File: src/rtl/hazard_pkg.sv
// Shared types and constants for the pipeline hazard controller.
// The stall counter is built only when HAZARD_STALL_CNT_EN is defined.
package hazard_pkg;

    localparam int REG_W_DEF = 5;
    localparam logic [4:0] REG_ZERO = 5'd0;

    typedef logic [0:0] state_t;
    localparam state_t RUN        = 1'b0;
    localparam state_t LD_BR_WAIT = 1'b1;

endpackage

File: src/rtl/hazard_reg_match.sv
// Flags when the ID instruction reads the register the EX instruction writes.
// $0 is hardwired to zero, so it never creates a dependency.
module hazard_reg_match
    import hazard_pkg::*;
#(
    parameter int REG_W = REG_W_DEF
) (
    input  logic [REG_W-1:0] rs_i,
    input  logic [REG_W-1:0] rt_i,
    input  logic             uses_rt_i,
    input  logic [REG_W-1:0] dst_i,
    output logic             match_o
);

    logic dst_live;

    assign dst_live = (dst_i != REG_W'(REG_ZERO));
    assign match_o  = dst_live && ((rs_i == dst_i) || (uses_rt_i && (rt_i == dst_i)));

endmodule

File: src/rtl/hazard_control_unit.sv
// Load-use / branch-operand hazard controller: bubble insertion, PC/IF-ID holds, redirect.
// Define HAZARD_STALL_CNT_EN to add the saturating StallCount output.
module hazard_control_unit
    import hazard_pkg::*;
#(
    parameter int REG_W = REG_W_DEF
`ifdef HAZARD_STALL_CNT_EN
    ,
    parameter int CNT_W = 16
`endif
) (
    input  logic             Clk,
    input  logic             Rst_n,
    input  logic [REG_W-1:0] IFID_Rs,
    input  logic [REG_W-1:0] IFID_Rt,
    input  logic             IFID_UsesRt,
    input  logic             IFID_Branch,
    input  logic             IFID_Jump,
    input  logic             BranchTaken,
    input  logic             IDEX_MemRead,
    input  logic             IDEX_RegWrite,
    input  logic [REG_W-1:0] IDEX_Dst,
    output logic             PCWrite,
    output logic             IFIDWrite,
    output logic             CtrlZeroSel,
    output logic             PCSrcSel,
    output logic             IFIDFlush
`ifdef HAZARD_STALL_CNT_EN
    ,
    output logic [CNT_W-1:0] StallCount
`endif
);

    state_t state_q, state_d;
    logic   match, load_use, br_dep, stall, redirect;

    hazard_reg_match #(.REG_W(REG_W)) u_match (
        .rs_i      (IFID_Rs),
        .rt_i      (IFID_Rt),
        .uses_rt_i (IFID_UsesRt),
        .dst_i     (IDEX_Dst),
        .match_o   (match)
    );

    assign load_use = IDEX_MemRead && match;
    assign br_dep   = IFID_Branch && IDEX_RegWrite && !IDEX_MemRead && match;

    // LD_BR_WAIT stalls regardless of inputs; the branch is re-evaluated on release.
    assign stall    = (state_q == LD_BR_WAIT) || load_use || br_dep;
    assign redirect = !stall && (IFID_Jump || (IFID_Branch && BranchTaken));

    always_comb begin
        state_d = RUN;
        if (state_q == RUN && load_use && IFID_Branch)
            state_d = LD_BR_WAIT;
    end

    always_ff @(posedge Clk or negedge Rst_n) begin
        if (!Rst_n) state_q <= RUN;
        else        state_q <= state_d;
    end

    // Held reset forces pass-through so the pipeline drains cleanly.
    always_comb begin
        PCWrite     = 1'b1;
        IFIDWrite   = 1'b1;
        CtrlZeroSel = 1'b0;
        PCSrcSel    = 1'b0;
        IFIDFlush   = 1'b0;
        if (Rst_n) begin
            if (stall) begin
                PCWrite     = 1'b0;
                IFIDWrite   = 1'b0;
                CtrlZeroSel = 1'b1;
            end else if (redirect) begin
                PCSrcSel    = 1'b1;
                IFIDFlush   = 1'b1;
            end
        end
    end

`ifdef HAZARD_STALL_CNT_EN
    logic [CNT_W-1:0] cnt_q, cnt_d;

    always_comb begin
        cnt_d = cnt_q;
        if (CtrlZeroSel && (cnt_q != {CNT_W{1'b1}}))
            cnt_d = cnt_q + 1'b1;
    end

    always_ff @(posedge Clk or negedge Rst_n) begin
        if (!Rst_n) cnt_q <= '0;
        else        cnt_q <= cnt_d;
    end

    assign StallCount = cnt_q;
`endif

endmodule

File: config.mk
export PLATFORM = asap7
export DESIGN_NAME = hazard_control_unit
export DESIGN_NICKNAME = d
export VERILOG_FILES = /design/src/rtl/hazard_pkg.sv /design/src/rtl/hazard_reg_match.sv /design/src/rtl/hazard_control_unit.sv
export SDC_FILE = /design/constraint.sdc
export NUM_CORES = 1
export LEC_CHECK = 0
export BUFFER_PORTS_ARGS = -buffer_cell BUFx2_ASAP7_75t_R
export CORE_AREA = 0.8 0.8 4.9 5.1
export CORNER = BC
export DETAILED_ROUTE_END_ITERATION = 10
export DIE_AREA = 0 0 5.7 5.9
export HOLD_SLACK_MARGIN = 12.0
export PLACE_DENSITY = 0.59
export SETUP_SLACK_MARGIN = 40.0
export SLEW_MARGIN = 5
export SYNTH_ARGS = -nofsm -noshare
export SYNTH_HDL_FRONTEND = slang
export SYNTH_HIERARCHICAL = 1
export SYNTH_MINIMUM_KEEP_SIZE = 0
export SYNTH_SLANG_ARGS = --single-unit
File: constraint.sdc
# times in ps, capacitances in fF
create_clock -name Clk -period 180 [get_ports Clk]
set_input_delay 36 -clock Clk [delete_from_list [all_inputs] [get_ports Clk]]
set_output_delay 36 -clock Clk [all_outputs]
set_load 1 [all_outputs]
# [Word-level counts from Yosys, hierarchy flattened]
# Cells that the tools add are included.
[op_classes] mux=8 bitwise_logic=1 n_reduce_logical=17 eq_ne=2
[op_table] operator="== test 5 bit" count=2
[op_table] operator="logical AND 1 bit" count=10
[op_table] operator="two-way mux 1 bit" count=8
[op_table] operator="nonzero test 5 bit" count=1
[op_table] operator="logical OR 1 bit" count=4
[op_table] operator="logical NOT 1 bit" count=2
[op_table] operator="inverter 1 bit" count=1
[word_totals] wordCells=29 ff_bits=1 output_inout_bits=5 in_bits=23

# [Longest topological paths before layout]
[depth] depth_word=12 ltp_mapped=7 ltp_nobuf=6

# [Cells and area by module]
# Netlist, hierarchy kept.
[modules_own_cells] mod="hazard_reg_match" instances=1 area_per_inst_um2=2.187 seq_area_each_um2=0.000 cells_each=15
[modules_own_cells] mod="hazard_control_unit" instances=1 area_per_inst_um2=2.129 seq_area_each_um2=0.379 cells_each=15

# [Worst setup path after synthesis]
# OpenSTA, ideal clock, no wires.
[synth_path] kind="in2out" start="in IFID_Rs[2]" end="out PCSrcSel" required_time_ps=144.0 path_slack_ps=-15.3 stages=6 n_path_buf=1 t_arrival_ps=159.3 cell_sequence="XNOR2x2 -> AND5x1 -> OA21x2 -> NAND3x2 -> AND5x2 -> BUFx2"
[synth_between] elab_chain_len=11 word_cells_on_any_way=12 classes_between="eq/ne: 1; mux: 3; reduce/logical: 8"
[synth_lines] element="start: declaration" line="hazard_control_unit.sv:14" rtl="input logic [REG_W-1:0] IFID_Rs,"
[synth_lines] element="== test 5 bit *" line="hazard_reg_match.sv:18" rtl="assign match_o = dst_live && ((rs_i == dst_i) || (uses_rt_i && (rt_i == dst_i)));"
[synth_lines] element="logical OR 1 bit *" line="hazard_reg_match.sv:18"
[synth_lines] element="logical AND 1 bit *" line="hazard_reg_match.sv:18"
[synth_lines] element="named net match" line="hazard_control_unit.sv:35" rtl="logic match, load_use, br_dep, stall, redirect;"
[synth_lines] element="logical AND 1 bit" line="hazard_control_unit.sv:45" rtl="assign load_use = IDEX_MemRead && match;"
[synth_lines] element="logical OR 1 bit" line="hazard_control_unit.sv:49" rtl="assign stall = (state_q == LD_BR_WAIT) || load_use || br_dep;"
[synth_lines] element="logical OR 1 bit *" line="hazard_control_unit.sv:49"
[synth_lines] element="logical NOT 1 bit" line="hazard_control_unit.sv:50" rtl="assign redirect = !stall && (IFID_Jump || (IFID_Branch && BranchTaken));"
[synth_lines] element="logical AND 1 bit" line="hazard_control_unit.sv:50"
[synth_lines] element="two-way mux 1 bit"
[synth_lines] element="two-way mux 1 bit * (2 in series)"
[synth_lines] element="end: declaration" line="hazard_control_unit.sv:26" rtl="output logic PCSrcSel,"
# The timed path passes the listed nets; every way through them passes the cells marked *.

# [Final worst setup path]
[layout_path] start="in IDEX_Dst[1]" end="out PCSrcSel"
[layout_between] elab_chain_len=12 word_cells_on_any_way=15 classes_between="eq/ne: 2; mux: 3; reduce/logical: 10"
[layout_lines] element="start: declaration" line="hazard_control_unit.sv:22" rtl="input logic [REG_W-1:0] IDEX_Dst,"
[layout_lines] element="== test 5 bit" line="hazard_reg_match.sv:18"
[layout_lines] element="logical AND 1 bit" line="hazard_reg_match.sv:18"
[layout_lines] element="logical OR 1 bit" line="hazard_reg_match.sv:18"
[layout_lines] element="logical AND 1 bit *" line="hazard_reg_match.sv:18"
[layout_lines] element="named net match" line="hazard_control_unit.sv:35"
[layout_lines] element="logical AND 1 bit" line="hazard_control_unit.sv:45"
[layout_lines] element="logical OR 1 bit" line="hazard_control_unit.sv:49"
[layout_lines] element="logical OR 1 bit *" line="hazard_control_unit.sv:49"
[layout_lines] element="logical NOT 1 bit" line="hazard_control_unit.sv:50"
[layout_lines] element="logical AND 1 bit" line="hazard_control_unit.sv:50"
[layout_lines] element="two-way mux 1 bit" line="hazard_control_unit.sv:75" rtl="end else if (redirect) begin"
[layout_lines] element="two-way mux 1 bit *" line="hazard_control_unit.sv:71" rtl="if (stall) begin"
[layout_lines] element="two-way mux 1 bit *" line="hazard_control_unit.sv:70" rtl="if (Rst_n) begin"
# Marks and branches as above.

==> reports/qor.yml <==
setup_path:
  cpPeakStageDelay_ps: 29
  path_cells: "BUFx12f -> XNOR2x2 -> AND5x1 -> OA21x2 -> BUFx3 -> NAND2x2 -> AND5x2 -> BUFx3"
  critPathMaxFanout: 4
  startpoint_type: "primary input"
  reg2reg_depth: 1
  worst_r2r_endpoint: "state_q"
  crit_required_ps: 144
  path_buf_inv: 3
  rrSetupSlack_ps: 94
  crit_slowest_cell: "AND5x2"
  crit_family: "simple AND/OR/NAND/NOR gates"
  endpoint_kind: "output pin"
  reg2reg_from: "state_q"
  path_common_cell: "BUFx3"
  worst_ep_arrival_time_ps: 176
  path_class: "primary input to output pin"
floorplan:
  rows: 15
  dieArea_um2: 33.63
  io_pins: 28
  start_util_pct: 26.31
  die_h_um: 5.900
  die_width_um: 5.700
  core_region_area_um2: 16.40
route:
  drtIter0Drc: 5
  wl_per_cell_um: 1.080
  route.detailed.drc: 0
  vias: 370
  drtPass1Iterations: 2
  viasPerCell: 4.253
  ant_nets: 0
  routed_wl_um: 94
synth:
  yosysUniqueCellTypes: 18
  synth.top_cell.area_share_pct: 22.30
  synthCells: 30
  synth_warnings: 33
  syn_area_um2: 4.316
  avgSynthCellArea_um2: 0.1439
  synth_top_area_cell: "XNOR2x2"
  synth_nets: 53
  synth-seq-area-share_pct: 8.784
  synth.area.top_cells: "XNOR2x2 22%, XNOR2x1 16%, DFFASRHQNx1 8.8%, AND5x2 6.8%, NAND3x2 6.8%"
  synth_seq_cells: 1
final_layout:
  final_layout_size_suffix_gt1_share_pct: 73.68
  reg.largest.list: "state_q: 1 flops"
  layout_common_cells: "12 x BUFx2, 8 x BUFx3, 6 x XNOR2x2, 4 x BUFx6f, 4 x XNOR2x1"
  top_register: "state_q"
  syn_to_final_growth_pct: 91.88
  fin_area_um2: 8.281
  diodes: 0
  stdcell_count: 87
  largest_reg_flops: 1
  nFillCells: 94
  nets: 82
  final_common_cell: "BUFx2"
placement:
  port_buffers: 27
  gp_congestion: 0.5112
  post_dp_cell_area_um2: 7.071
  dp_hpwl_um: 89.90
  place_inst: 85
global_route:
  grt_pass1_wl_um: 172
  use_m4_pct: 2.094
  grt_start_max_net_pins: 5
  grt_pass1_vias: 445
  grt.busiest_layer: "M3"
  grt_overflow: 0
  grtUsagem2_pct: 6.796
  grt_usage_pct: 3.740
  m3_usage_pct: 8.580
clocking:
  clk_transition_reported_paths_ps: 0.1
  ctsHoldBuffers: 0
  clock_latency_ps: 0.04
outcome:
  failed_checks: "setup timing"
  status: "complete, but fails checks"
timing:
  slew_violations: 0
  worst_pin_slew_ps: 35.36
  fin_crit_ps: 212.1
  setup-tns-final_ps: -147.1
  min_period_over_period_pct: 117.8
  rsz0062_at_grt: "yes"
  skew_ps: 0
  max_freq_mhz: 4715
  setup_viol: 5
  slew_headroom_pct: 88.95
  fin_ws_ps: -32.10
  finalHoldViolCount: 0
power:
  p_total_uw: 53.77
  p_leak_nw: 5.879
  p_per_area_mw_per_mm2: 6493
  ir_drop_v: 0.001250
job:
  drv_cap: 0
hold_path:
  worstHoldPathType: "primary input to asynchronous set/reset pin"
## layout make-up
class / count / area [µm²] / area share (%)
multi-input combinational: 24 / 3.718 / 44.89
inverter: 2 / 0.08748 / 1.056
sequential: 1 / 0.3791 / 4.577
tap: 30 / 0.8748 / 10.56
timing repair buffer: 29 / 3.178 / 38.38
tie: 1 / 0.04374 / 0.5282
## stage by stage
stage / util, % / worst slack, ps / hold slack (ps)
floorplan: - / -11.96 / 19.10
detailed placement: 43.11 / -42.06 / 32.24
finish: 50.49 / -32.10 / 31.79
global route: 50.49 / -35.74 / 33.64
CTS: 49.42 / -31.44 / 32.37
global placement: 43.11 / -41.66 / 32.15
## worst max-delay path by stage
stage                              to  cells past startpoint  slack [ps]        start
after floorplan              PCSrcSel                      7         -12  IDEX_Dst[0]
after global placement    CtrlZeroSel                      8         -42  IDEX_Dst[0]
after detailed placement  CtrlZeroSel                      8         -42  IDEX_Dst[0]
after CTS                    PCSrcSel                      9         -31  IDEX_Dst[0]
after global routing        IFIDFlush                      9         -36   IFID_Rt[4]
final                        PCSrcSel                      8         -32  IDEX_Dst[1]
## kinds of logic (layout without fill, tap and decap cells)
kind of cell	count (synthesis)	count (layout)	synth area share [%]
compound gates	4	4	14.86
xor+xnor	10	10	38.51
flops	1	1	8.784
other cells	1	1	1.014
buf+inv	4	31	5.405
simple gates	10	10	31.42
## routing by layer
metal / part of all wire (%) / wire, µm / up-vias
M2: 32 / 30 / 178
M1: - / - / 156
M7: 0 / 0 / -
M4: 16 / 15 / 4
M6: 0 / 0 / 0
M3: 47 / 44 / 32
M5: 3.2 / 3 / 0
## repair_timing
item / CTS / global route
setup buffers: 2 / 0
pin swaps: 13 / 6
endpoints found under the setup margin: 6 / 6
resized for setup: 30 / 3
## power by group
part	internal (mW)	total, mW	switching (mW)
Sequential	0.00490	0.00509	0.000187
Clock	0	0	0
Combinational	0.0340	0.0487	0.0146
## synthesized netlist by cell type
| cell type | instances |
|---|---|
| NAND2x1 | 1 |
| NAND3x2 | 1 |
| AND2x2 | 1 |
| OA31x2 | 1 |
| AND5x2 | 1 |
| DFFASRHQNx1 | 1 |
| OR5x1 | 1 |
| AND3x1 | 3 |
| BUFx2 | 2 |
| XNOR2x1 | 4 |
| OA21x2 | 1 |
| XNOR2x2 | 6 |
| INVx1 | 2 |
| AO31x2 | 1 |
| TIEHIx1 | 1 |
| AO21x1 | 1 |
| AND4x1 | 1 |
| AND5x1 | 1 |
Power figures use the tool's default switching activity.
